File: src/rtl/frankie_pkg.sv
// Shared encodings for the Frankie multicycle control unit: opcodes, FSM
// states, datapath select codes and the instruction classes produced by
// the opcode decoder.
package frankie_pkg;

    // Opcode field values, inst[15:12]; 4'hE is undefined
    localparam logic [3:0] OP_LI   = 4'h0;
    localparam logic [3:0] OP_ADDI = 4'h1;
    localparam logic [3:0] OP_ADD  = 4'h2;
    localparam logic [3:0] OP_SUB  = 4'h3;
    localparam logic [3:0] OP_LUI  = 4'h4;
    localparam logic [3:0] OP_ORI  = 4'h5;
    localparam logic [3:0] OP_PUSH = 4'h6;
    localparam logic [3:0] OP_POP  = 4'h7;
    localparam logic [3:0] OP_LW   = 4'h8;
    localparam logic [3:0] OP_SW   = 4'h9;
    localparam logic [3:0] OP_JAL  = 4'hA;
    localparam logic [3:0] OP_JR   = 4'hB;
    localparam logic [3:0] OP_BEQZ = 4'hC;
    localparam logic [3:0] OP_MOV  = 4'hD;
    localparam logic [3:0] OP_HALT = 4'hF;

    // FSM states, visible on the debug state output
    localparam logic [2:0] ST_FETCH  = 3'd0;
    localparam logic [2:0] ST_DECODE = 3'd1;
    localparam logic [2:0] ST_EXEC   = 3'd2;
    localparam logic [2:0] ST_MEM    = 3'd3;
    localparam logic [2:0] ST_WB     = 3'd4;
    localparam logic [2:0] ST_HALT   = 3'd5;

    // ALU operation codes
    localparam logic [2:0] ALU_ADD    = 3'd0;
    localparam logic [2:0] ALU_SUB    = 3'd1;
    localparam logic [2:0] ALU_OR     = 3'd2;
    localparam logic [2:0] ALU_PASS_B = 3'd3;

    // Register file destination select
    localparam logic [1:0] DST_MARY    = 2'd0;
    localparam logic [1:0] DST_SHELLEY = 2'd1;
    localparam logic [1:0] DST_RA      = 2'd2;
    localparam logic [1:0] DST_SP      = 2'd3;

    // Register file write-back source select
    localparam logic [1:0] WB_ALU = 2'd0;
    localparam logic [1:0] WB_MEM = 2'd1;
    localparam logic [1:0] WB_IMM = 2'd2;
    localparam logic [1:0] WB_PC  = 2'd3;

    // Next-PC source select
    localparam logic [1:0] PC_INC = 2'd0;
    localparam logic [1:0] PC_ALU = 2'd1;
    localparam logic [1:0] PC_RA  = 2'd2;

    // ALU B operand select
    localparam logic [1:0] SRCB_REG = 2'd0;
    localparam logic [1:0] SRCB_IMM = 2'd1;
    localparam logic [1:0] SRCB_ONE = 2'd2;

    // Instruction classes: opcodes that sequence identically share a class
    localparam logic [3:0] CLS_IMM     = 4'd0;
    localparam logic [3:0] CLS_MOV     = 4'd1;
    localparam logic [3:0] CLS_ALU     = 4'd2;
    localparam logic [3:0] CLS_LOAD    = 4'd3;
    localparam logic [3:0] CLS_STORE   = 4'd4;
    localparam logic [3:0] CLS_PUSH    = 4'd5;
    localparam logic [3:0] CLS_POP     = 4'd6;
    localparam logic [3:0] CLS_JAL     = 4'd7;
    localparam logic [3:0] CLS_JR      = 4'd8;
    localparam logic [3:0] CLS_BEQZ    = 4'd9;
    localparam logic [3:0] CLS_HALT    = 4'd10;
    localparam logic [3:0] CLS_ILLEGAL = 4'd11;

endpackage

File: src/rtl/frankie_ctrl_decode.sv
// Combinational opcode-to-class decoder for the Frankie control FSM.
module frankie_ctrl_decode
    import frankie_pkg::*;
#(
    parameter int OPCODE_W = 4
) (
    input  logic [OPCODE_W-1:0] opcode,
    output logic [3:0]          cls
);

    logic [3:0] op4;
    assign op4 = opcode[3:0];

    // Group opcodes by how the FSM has to sequence them
    always_comb begin
        cls = CLS_ILLEGAL;
        case (op4)
            OP_LI, OP_LUI:                 cls = CLS_IMM;
            OP_MOV:                        cls = CLS_MOV;
            OP_ADDI, OP_ADD, OP_SUB, OP_ORI: cls = CLS_ALU;
            OP_LW:                         cls = CLS_LOAD;
            OP_SW:                         cls = CLS_STORE;
            OP_PUSH:                       cls = CLS_PUSH;
            OP_POP:                        cls = CLS_POP;
            OP_JAL:                        cls = CLS_JAL;
            OP_JR:                         cls = CLS_JR;
            OP_BEQZ:                       cls = CLS_BEQZ;
            OP_HALT:                       cls = CLS_HALT;
            default:                       cls = CLS_ILLEGAL;
        endcase
    end

endmodule

File: src/rtl/frankie_control.sv
// Multicycle control FSM for the Frankie core. Sequences
// fetch/decode/execute/memory/writeback and drives every datapath strobe.
// Optional build macro FRANKIE_CTRL_STALL_EN adds the mem_ready port and
// lets FETCH and MEM wait for a slow memory.
module frankie_control
    import frankie_pkg::*;
#(
    parameter int OPCODE_W = 4,
    parameter int ALUOP_W  = 3
) (
    input  logic                clock,
    input  logic                reset,
    input  logic [OPCODE_W-1:0] opcode,
    input  logic                zero,
`ifdef FRANKIE_CTRL_STALL_EN
    input  logic                mem_ready,
`endif
    output logic                pc_write,
    output logic [1:0]          pc_src,
    output logic                ir_write,
    output logic                iord,
    output logic                mem_read,
    output logic                mem_write,
    output logic [1:0]          alu_src_b,
    output logic [ALUOP_W-1:0]  alu_op,
    output logic                reg_write,
    output logic [1:0]          reg_dst,
    output logic [1:0]          wb_src,
    output logic [2:0]          state,
    output logic                halted,
    output logic                illegal
);

    logic [2:0] state_q;
    logic [2:0] next_state;
    logic       illegal_q;
    logic       set_illegal;
    logic [3:0] cls;
    logic       ready;
    logic [3:0] op4;

    logic       pc_write_c, ir_write_c, iord_c, mem_read_c, mem_write_c, reg_write_c;
    logic [1:0] pc_src_c, alu_src_b_c, reg_dst_c, wb_src_c;
    logic [2:0] alu_op_c;
    logic [1:0] alu_b_sel;
    logic [2:0] alu_sel;

`ifdef FRANKIE_CTRL_STALL_EN
    assign ready = mem_ready;
`else
    assign ready = 1'b1;
`endif

    assign op4 = opcode[3:0];

    frankie_ctrl_decode #(.OPCODE_W(OPCODE_W)) u_decode (
        .opcode (opcode),
        .cls    (cls)
    );

    // ALU operand and operation for the register/immediate arithmetic group
    always_comb begin
        alu_b_sel = SRCB_REG;
        alu_sel   = ALU_ADD;
        case (op4)
            OP_ADDI: begin alu_b_sel = SRCB_IMM; alu_sel = ALU_ADD; end
            OP_ADD:  begin alu_b_sel = SRCB_REG; alu_sel = ALU_ADD; end
            OP_SUB:  begin alu_b_sel = SRCB_REG; alu_sel = ALU_SUB; end
            OP_ORI:  begin alu_b_sel = SRCB_IMM; alu_sel = ALU_OR;  end
            default: begin alu_b_sel = SRCB_REG; alu_sel = ALU_ADD; end
        endcase
    end

    // Next-state and raw strobe decode from current state and instruction class
    always_comb begin
        next_state  = state_q;
        set_illegal = 1'b0;
        pc_write_c  = 1'b0;
        pc_src_c    = PC_INC;
        ir_write_c  = 1'b0;
        iord_c      = 1'b0;
        mem_read_c  = 1'b0;
        mem_write_c = 1'b0;
        alu_src_b_c = SRCB_REG;
        alu_op_c    = ALU_ADD;
        reg_write_c = 1'b0;
        reg_dst_c   = DST_MARY;
        wb_src_c    = WB_ALU;
        case (state_q)
            ST_FETCH: begin
                mem_read_c = 1'b1;
                ir_write_c = ready;
                pc_write_c = ready;
                if (ready) next_state = ST_DECODE;
            end
            ST_DECODE: begin
                case (cls)
                    CLS_IMM, CLS_MOV: next_state = ST_WB;
                    CLS_HALT:         next_state = ST_HALT;
                    CLS_ILLEGAL: begin
                        set_illegal = 1'b1;
                        next_state  = ST_FETCH;
                    end
                    default:          next_state = ST_EXEC;
                endcase
            end
            ST_EXEC: begin
                next_state = ST_FETCH;
                case (cls)
                    CLS_ALU: begin
                        alu_src_b_c = alu_b_sel;
                        alu_op_c    = alu_sel;
                        next_state  = ST_WB;
                    end
                    CLS_LOAD, CLS_STORE: begin
                        alu_src_b_c = SRCB_IMM;
                        next_state  = ST_MEM;
                    end
                    CLS_PUSH, CLS_POP: begin
                        alu_src_b_c = SRCB_ONE;
                        alu_op_c    = (cls == CLS_PUSH) ? ALU_SUB : ALU_ADD;
                        reg_write_c = 1'b1;
                        reg_dst_c   = DST_SP;
                        next_state  = ST_MEM;
                    end
                    CLS_JAL: begin
                        alu_src_b_c = SRCB_IMM;
                        pc_write_c  = 1'b1;
                        pc_src_c    = PC_ALU;
                        reg_write_c = 1'b1;
                        reg_dst_c   = DST_RA;
                        wb_src_c    = WB_PC;
                    end
                    CLS_JR: begin
                        pc_write_c = 1'b1;
                        pc_src_c   = PC_RA;
                    end
                    CLS_BEQZ: begin
                        alu_src_b_c = SRCB_IMM;
                        pc_src_c    = PC_ALU;
                        pc_write_c  = zero;
                    end
                    default: next_state = ST_FETCH;
                endcase
            end
            ST_MEM: begin
                iord_c = 1'b1;
                if (cls == CLS_LOAD || cls == CLS_POP) begin
                    mem_read_c = 1'b1;
                    if (ready) next_state = ST_WB;
                end else begin
                    mem_write_c = 1'b1;
                    if (ready) next_state = ST_FETCH;
                end
            end
            ST_WB: begin
                reg_write_c = 1'b1;
                next_state  = ST_FETCH;
                case (cls)
                    CLS_IMM: wb_src_c = WB_IMM;
                    CLS_MOV: alu_op_c = ALU_PASS_B;
                    CLS_ALU: begin
                        alu_src_b_c = alu_b_sel;
                        alu_op_c    = alu_sel;
                    end
                    CLS_LOAD, CLS_POP: wb_src_c = WB_MEM;
                    default: wb_src_c = WB_ALU;
                endcase
            end
            ST_HALT: next_state = ST_HALT;
            default: next_state = ST_FETCH;
        endcase
    end

    // State register and sticky illegal-opcode flag, synchronous active-low reset
    always_ff @(posedge clock) begin
        if (!reset) begin
            state_q   <= ST_FETCH;
            illegal_q <= 1'b0;
        end else begin
            state_q <= next_state;
            if (set_illegal) illegal_q <= 1'b1;
        end
    end

    assign pc_write  = reset & pc_write_c;
    assign pc_src    = reset ? pc_src_c : 2'd0;
    assign ir_write  = reset & ir_write_c;
    assign iord      = reset & iord_c;
    assign mem_read  = reset & mem_read_c;
    assign mem_write = reset & mem_write_c;
    assign alu_src_b = reset ? alu_src_b_c : 2'd0;
    assign alu_op    = reset ? ALUOP_W'(alu_op_c) : '0;
    assign reg_write = reset & reg_write_c;
    assign reg_dst   = reset ? reg_dst_c : 2'd0;
    assign wb_src    = reset ? wb_src_c : 2'd0;
    assign state     = state_q;
    assign halted    = (state_q == ST_HALT);
    assign illegal   = illegal_q;

endmodule

File: config.mk
export PLATFORM = ihp-sg13g2
export DESIGN_NAME = frankie_control
export DESIGN_NICKNAME = d
export VERILOG_FILES = /design/src/rtl/frankie_pkg.sv /design/src/rtl/frankie_ctrl_decode.sv /design/src/rtl/frankie_control.sv
export SDC_FILE = /design/constraint.sdc
export NUM_CORES = 1
export LEC_CHECK = 0
export BUFFER_PORTS_ARGS = -buffer_cell sg13g2_buf_2
export CAP_MARGIN = 15
export CORE_AREA = 18 18 81 84
export DETAILED_ROUTE_END_ITERATION = 10
export DIE_AREA = 0 0 99 102
export PLACE_DENSITY = 0.57
export SYNTH_ARGS = -nofsm -noshare
export SYNTH_HDL_FRONTEND = slang
export SYNTH_SLANG_ARGS = --single-unit
File: constraint.sdc
create_clock -name clock -period 0.8 [get_ports clock]
set_clock_uncertainty 0.05 [all_clocks]
set_input_delay 0.12 -clock clock [delete_from_list [all_inputs] [get_ports clock]]
set_output_delay 0.12 -clock clock [all_outputs]
set_load 0.03 [all_outputs]
[Word level (Yosys, flattened, before mapping)]
Memories as Yosys holds them, arrays and structs flattened.
Index checks and enable logic that the tools add are counted.
Word-level totals
  ROM bits: 64
  register bits: 4
  output and inout port bits: 22
  input bits: 7
  memories kept: 1
  word-level logic and storage cells: 77
Memory list
  (no name shown): words 16, bits a word 4, rd ports 1, clocked after Yosys merged registers in 0, wr ports 0, RTL line frankie_ctrl_decode.sv:17  | case (op4)
Cells by class
  muxes and demuxes: 37
  bitwise gates (word level): 6
  reduce and logical (&&, ||, !) cells: 12
  eq/ne operators: 19
Operators by type and width (count)
  one-hot mux 2 bit (2 select lines): 6
  one-hot mux 3 bit (2 select lines): 4
  == test 4 x 3 -> 1 bit, second input constant: 5
  == test 4 bit, second input constant: 4
  2-to-1 mux 2 bit: 8
  one-hot mux 3 bit (5 select lines): 1
  == test 4 x 2 -> 1 bit, second input constant: 3
  OR reduction 2 bit: 6
  2-to-1 mux 1 bit: 10
  one-hot mux 3 bit (3 select lines): 1
  == test 4 x 1 -> 1 bit, second input constant: 2
  one-hot mux 1 bit (2 select lines): 4
  OR reduction 4 bit: 2
  AND 1 bit: 6
  == test 3 x 2 -> 1 bit, second input constant: 2
  == test 3 bit, second input constant: 2
  2-to-1 mux 3 bit: 2
  one-hot mux 2 bit (3 select lines): 1
  logical NOT 4 bit: 1
  == test 3 x 1 -> 1 bit, second input constant: 1
  logical NOT 3 bit: 1
  OR reduction 3 bit: 1
  logical OR 1 bit: 1

[Longest topological paths before layout]
Gate-level depths: netlist of run 1.
  depth after elaboration: 6
  depth in mapped cells: 6
  gate-level depth less buffers: 5

[Hierarchy]
A second synthesis of run 1 with hierarchy kept.
Second synthesis, totals
  cells, all modules: 123
  area total of the unflattened synthesis: 1348.0 sq um
By module, submodules not included
  frankie_control: seq. area each 196.0 sq um, cells an instance 107, instances 1, area each 1181.1 sq um
  frankie_ctrl_decode: seq. area each 0.0 sq um, cells an instance 16, instances 1, area each 166.9 sq um

[Worst setup path before layout of run 1]
OpenSTA, ideal clock, no wires.
  path type: reg-to-output
  start point: register state_q[1], in the netlist state[1]
  end point: output port reg_dst[0]
  setup slack: -0.562 ns
  data required time: 0.630 ns
  arrival time: 1.192 ns
  path buffers: 1
  cell stages (with the launch flop): 5
  cells stage by stage: dfrbpq_1 nor2b_2 nand2_1 nor3_1 buf_1
On the way
  word-level cells in the longest chain between the ends: 3
Ends and longest elaborated chain
  start: declaration: RTL line frankie_control.sv:34  | logic [2:0] state_q;
  start signal: assignment: RTL line frankie_control.sv:181  | state_q <= next_state;
  == test 3 x 2 -> 1 bit: RTL line frankie_control.sv:89  | case (state_q)
  2-to-1 mux 2 bit: RTL line frankie_control.sv:89
  2-to-1 mux 2 bit: RTL line frankie_control.sv:195  | assign reg_dst = reset ? reg_dst_c : 2'd0;
  end: declaration: RTL line frankie_control.sv:27  | output logic [1:0] reg_dst,
Every way passes these cells.

[Final worst setup path of run 1]
  start point: register state_q[1], in the netlist state[1]
  end point: output port alu_op[0]
On the way
  word-level cells in the longest chain between the ends: 3
  elaborated cells on any way between the ends: 4
Ends and longest elaborated chain
  == test 3 bit or == test 3 x 2 -> 1 bit (tied branches): RTL line frankie_control.sv:89
  one-hot mux 3 bit (2 select lines) *: RTL line frankie_control.sv:89
  2-to-1 mux 3 bit *: RTL line frankie_control.sv:193  | assign alu_op = reset ? ALUOP_W'(alu_op_c) : '0;
  end: declaration: RTL line frankie_control.sv:25  | output logic [ALUOP_W-1:0] alu_op,
Every way passes the cells marked *; elsewhere a longest branch is shown, timed or not.

==> results of run 1 <==
==> state kept, by name, indices dropped and copies added, names as in the netlist <==
register and count:
state 3, illegal 1
==> per-layer routing <==
layer	track usage [%]	up-vias	part of all wire [%]
Metal2	15.4	487	57
Metal1	-	562	-
Metal3	8.40	16	40
Metal4	0.235	0	2.4
Metal5	0	-	0
==> critical path, delay by kind of cell (launching register included) <==
| kind | cells | cell delay [ns] |
|---|---|---|
| compound gates | 1 | 0.09 |
| simple gates | 3 | 0.36 |
| flops | 1 | 0.21 |
| buf+inv | 2 | 0.25 |
==> layout by cell type, fill, tap and decap left out, drive strengths merged <==
cell and instances:
buf 98, o21ai 12, nor2 12, nand2 10, nand2b 9, inv 8
nor2b 7, a22oi 5, nor4 4, nand3 4, tiehi 4, dfrbpq 4
a21oi 3, a221oi 3, nor3 3, and3 3, or2 3, and2 3
nand3b 2, nand4 1, xnor2 1, or3 1, mux2 1, a21o 1
tielo 1
==> cells by family (layout without fill, tap and decap cells) <==
logic type | Yosys count | count (layout) | share of synthesized area, %
AND/OR/NAND/NOR | 62 | 62 | 46.4
XOR/XNOR | 1 | 1 | 1.17
other | 2 | 5 | 1.17
AO/OA/AOI/OAI | 24 | 24 | 19.8
multiplexers | 1 | 1 | 1.46
flip-flops | 4 | 4 | 15.8
buffers and inverters | 17 | 106 | 14.2
==> power breakdown <==
group	switching, mW	total (mW)	internal [mW]
registers	0.0139	0.307	0.293
logic	0.225	0.449	0.224
clock network	0.0598	0.147	0.0873
total	0.299	0.903	0.604
==> layout make-up <==
type	instances	area, um2	share of cell area, %
Timing Repair Buffer	94	1010	44.6
Multi-Input combinational cell	88	931	41.1
Sequential cell	4	201	8.90
Inverter	8	50.8	2.25
Tie cell	5	36.3	1.60
Clock buffer	4	34.5	1.52
==> cells in the mapped netlist, drive strengths merged, types with 2 or more instances <==
cell type / instances
a21oi: 3
a221oi: 3
a22oi: 5
and2: 3
and3: 3
buf: 9
dfrbpq: 4
inv: 8
nand2: 10
nand2b: 9
nand3: 4
nand3b: 2
nor2: 12
nor2b: 7
nor3: 3
nor4: 4
o21ai: 12
or2: 3
==> stage by stage <==
step | setup WS (ns) | utilization [%]
final | -0.413 | 56.4
after global routing | -0.511 | 56.4
after CTS | -0.355 | 53.3
after detailed placement | -0.254 | 46.4
after global placement | -0.230 | 46.4
after floorplan | -0.341 | -
==> what timing repair did <==
action	4_1_cts	5_1_grt
setup buffers	11	9
setup endpoints to repair	21	22
pin swaps	18	11
resized for setup	28	11
==> path summary, 6_finish.rpt <==
kind | depth (start not counted) | slack, ns | start | to
setup / recovery | 6 | -0.41 | state[1] | alu_op[0]
hold / removal | 4 | 0.17 | reset | illegal
setup reg to reg | 8 | -0.32 | state[1] | state[2]
hold reg to reg | 2 | 0.28 | illegal | illegal
==> impl_metrics.csv, run 1 <==
group,metric,value,unit
place,port_buffers,27,
drt,drt_pass1_iterations,4,
cts,tritoncts,"done",
finish,area_growth_syn_to_layout,82.0,%
worst_setup_path,cp_max_fo,6,
drt,num_vias,1065,
pwr,power,0.903,mW
synth,synth_ff_type,"dfrbpq_1",
min_path,hold_path_class,"primary input to flop",
finish,num_antenna_cells,0,
finish,postLayoutCellArea,2260,um2
cts,clk_pin_slew,0.04,ns
pwr,p_leak,122,nW
worst_setup_path,crit_chain,"nor4_2 -> buf_1 -> nand3_1 -> nor2b_1 -> o21ai_1 -> buf_2",
status,status,"complete, but fails checks",
synth,synth_cells,111,
finish,fill_cells,267,
finish,fin_nets,211,
drt,wl_metal3,1690,um
die,ios,29,
worst_setup_path,critPathLaunchType,"flop",
synth,ys_seq_area_share,15.8,%
timing,slew_violations,0,
drt,routed_wl,4190,um
die,die_area,10100,um2
synth,ys_ff_latch,4,
die,fp.dieW,99,um
grt,grt_usage,5.83,%
die,core_area,4010,um2
place,hpwl,3120,um
drt,wl_metal4,100,um
die,num_tap_cells,0,
synth,synth_top_cell_by_area,"dfrbpq_1",
timing,worst_slew_pin_slew,0.170,ns
cts,cts_sinks,4,
worst_setup_path,crit_required,0.63,ns
timing,fin_crit,1.21,ns
cts,max-clock-path-buffers,2,
synth,avgSynthCellArea,11.2,um2
synth,ys_top_cells_by_area,"dfrbpq_1 16%, o21ai_1 8.8%, nor2_1 7.0%",
die,initial_core_util,31.0,%
timing,hold_viol,0,
cts,cts-root-buf,"buf_2",
die,rows,17,
grt,grt_max_degree,9,
worst_setup_path,slowest_stage,"dfrbpq_2",
die,die_h,102,um
place,gp_congestion,0.496,
synth,syn-cell-area,1240,um2
timing,fin_tns_setup,-6.93,ns
cts,cts_htree_levels,1,
finish,drive_above_1_share,36.9,%
place,dp_cells,182,
synth,synth_cell_types,32,
pwr,worst_ir_drop_vdd,1.75,mV
synth,synth.top_cell.area_share,15.8,%
synth,synth_warnings,1,
drt,routed_via_density,5.25,
pwr,powerDensity,399,nW/um2
timing,setup_viol,22,
drt,ant_nets,0,
cts,clock_latency,0.14,ns
drt,wl_per_cell,20.6,um
timing,whs,0.172,ns
grt,grt_pass1_wl,6600,um
drt,drc,0,
worst_setup_path,worst_path_largest_cell_delay,0.21,ns
drt,metal2_length,2400,um
grt,grt_pass1_vias,1124,
grt,grt-ovfl-total,0,
worst_setup_path,cp.arrival,1.04,ns
cts,hold_buffers,0,
grt,antenna_found_initial,0,
worst_setup_path,critical_path_class,"flop to primary output",
finish,layout.cells.non_filler,203,
drt,drt_iter0_markers,92,
job,cap_viol_max_count,0,
place,placed_cell_area,1860,um2
timing,fanout_violations,0,
timing,layout_setup_ws,-0.413,ns
cts,cts_inserted_buffers,3,
timing,rsz0062_at_grt,"true",
worst_setup_path,end_kind,"primary output",
timing,post-route-period-util,152,%
timing,max_freq,0.824,GHz
status,violations,"negative setup slack",
timing,slew_headroom,93.2,%
Note: power is estimated with default switching activity, not from simulation.
==> run 2: changes to the inputs <==
- SETUP_SLACK_MARGIN: default -> 0.02
==> run 2 against run 1 <==
  * The run still ends with negative setup slack unresolved
  * Non-clock buffer count increased by 2
  * Sequential share of layout area about the same
  * Setup slack improved by 0.021 ns
  * Die area unchanged
  * Clock-buffer cell count unchanged
  * First-iteration DRC count decreased by 25%
  * Global-route usage about the same
  * Sequential power about the same
  * Largest cell class unchanged
  * Via count increased by 3.8%
  * Hold slack got worse by 0.010 ns
  * Final cell count increased by 0.99%
  * Maximum frequency increased by 1.8%
==> impl_metrics.csv, run 2 (synthesized netlist as in run 1, its figures left out) <==
group,metric,value,unit
status,status,"complete, but fails checks",
status,violations,"negative setup slack",
timing,post-route-period-util,149,%
worst_setup_path,cp_common_cell,"buf_1",
worst_setup_path,crit_required,0.63,ns
drt,num_vias,1105,
timing,whs,0.162,ns
worst_setup_path,critical_path_class,"flop to primary output",
timing,rsz0062_at_grt,"true",
die,core_area,4010,um2
timing,setup_viol,22,
finish,fin_util,56.3,%
die,die_h,102,um
finish,drive_above_1_share,37.1,%
grt,grt_pass1_vias,1054,
timing,max_freq,0.839,GHz
worst_setup_path,cp.arrival,1.02,ns
place,pre_cts_ws,-0.259,ns
finish,fill_cells,249,
worst_setup_path,end_kind,"primary output",
pwr,powerDensity,406,nW/um2
worst_setup_path,r2r_start,"state[1]",
min_path,holdPathEnd,"illegal",
worst_setup_path,critPathLaunch,"state[1]",
drt,metal2_length,2370,um
finish,layout_common_cells,"52 x buf_1, 33 x buf_2, 15 x buf_8",
drt,wl_per_cell,20.8,um
die,die_area,10100,um2
cts,clk_pin_slew,0.04,ns
pwr,worst_ir_drop_vdd,1.21,mV
drt,drt_iter0_markers,69,
grt,antenna_found_initial,0,
cts,cts_inserted_buffers,3,
die,fp.dieW,99,um
die,ios,29,
grt,grt_usage,5.84,%
place,port_buffers,27,
place,dp_cells,186,
finish,layout.cells.non_filler,205,
worst_setup_path,slowest_stage,"dfrbpq_2",
drt,drc,0,
timing,hold_viol,0,
worst_setup_path,cp_max_fo,6,
finish,fin_nets,213,
timing,worst_slew_pin_slew,0.199,ns
drt,wl_metal3,1720,um
timing,slew_violations,0,
grt,grt-ovfl-total,0,
cts,cts_htree_levels,1,
die,initial_core_util,31.0,%
cts,hold_buffers,0,
finish,num_antenna_cells,0,
cts,cts-root-buf,"buf_2",
grt,grt_max_degree,9,
cts,cts_sinks,4,
pwr,p_leak,126,nW
finish,largest_reg_flops,3,
die,num_tap_cells,0,
cts,tritoncts,"done",
cts,max-clock-path-buffers,2,
worst_setup_path,reg2reg_depth,7,
finish,final_common_cell,"buf_1",
place,hpwl,3260,um
cts,clock_latency,0.14,ns
timing,fin_crit,1.19,ns
job,cap_viol_max_count,0,
worst_setup_path,r2r-end,"state[2]",
drt,drt_pass1_iterations,4,
grt,grt_pass1_wl,6560,um
worst_setup_path,worst_path_largest_cell_delay,0.22,ns
drt,routed_via_density,5.39,
die,rows,17,
min_path,hold_start,"reset",
drt,ant_nets,0,
worst_setup_path,crit_chain,"buf_1 -> nor2b_2 -> nand3b_1 -> buf_1 -> a22oi_1 -> buf_2",
timing,slew_headroom,92.0,%
min_path,hold_path_class,"primary input to flop",
worst_setup_path,critPathLaunchType,"flop",
worst_setup_path,reg2reg_slack,-0.27,ns
timing,layout_setup_ws,-0.392,ns
drt,wl_metal4,181,um
place,gp_congestion,0.499,
timing,fanout_violations,0,
drt,routed_wl,4270,um
min_path,holdPathStages,4,
pwr,power,0.917,mW
finish,area_growth_syn_to_layout,81.6,%
## run 2: changes by cell type in the layout (fill, tap and decap cells not counted), sizes merged
cell  before  now
buf       98  100
## run 2: per-layer routing
metal | part of all wire (%) | up-vias | GRT usage [%]
Metal3 | 40 | 30 | 8.32
Metal2 | 55 | 513 | 15.6
Metal5 | 0 | - | 0
Metal4 | 4.2 | 0 | 0.188
Metal1 | - | 562 | -
## run 2: worst max-delay path, delay by kind of cell (launching register included)
kind	cells	cell delay [ns]
buf+inv	3	0.35
simple gates	2	0.22
compound gates	1	0.09
flops	1	0.22
## run 2: report_power, final
group | internal, mW | switching (mW)
sequential | 0.293 | 0.0164
clock | 0.0873 | 0.0582
combinational | 0.234 | 0.227
## run 2: final cells by class
type	instances	area [um2]	share of cell area [%]
clock buffer	4	34.5	1.53
inverter	8	54.4	2.41
multi-input combinational	88	934	41.4
sequential	4	201	8.92
tie	5	36.3	1.61
timing repair buffer	96	996	44.1
## run 2: per-stage QoR
step	cell area, um2	setup TNS, ns
after floorplan	1310	-2.90
after global placement	1850	-3.27
after detailed placement	1850	-3.72
after CTS	2130	-6.17
after global routing	2260	-8.02
final	2260	-6.35
## run 2: worst max-delay path by stage
| stage | end | slack, ns | cells after the start |
|---|---|---|---|
| CTS | wb_src[1] | -0.35 | 6 |
| global placement | alu_op[0] | -0.21 | 6 |
| global route | alu_src_b[0] | -0.50 | 6 |
| detailed placement | state[1] | -0.26 | 5 |
| floorplan | alu_op[0] | -0.34 | 5 |
| finish | alu_src_b[0] | -0.39 | 6 |
## run 2: timing repair
item                       CTS  global route
setup endpoints to repair   21            23
gates resized for setup     28            11
pin swaps                   15            10
setup buffers               11             7
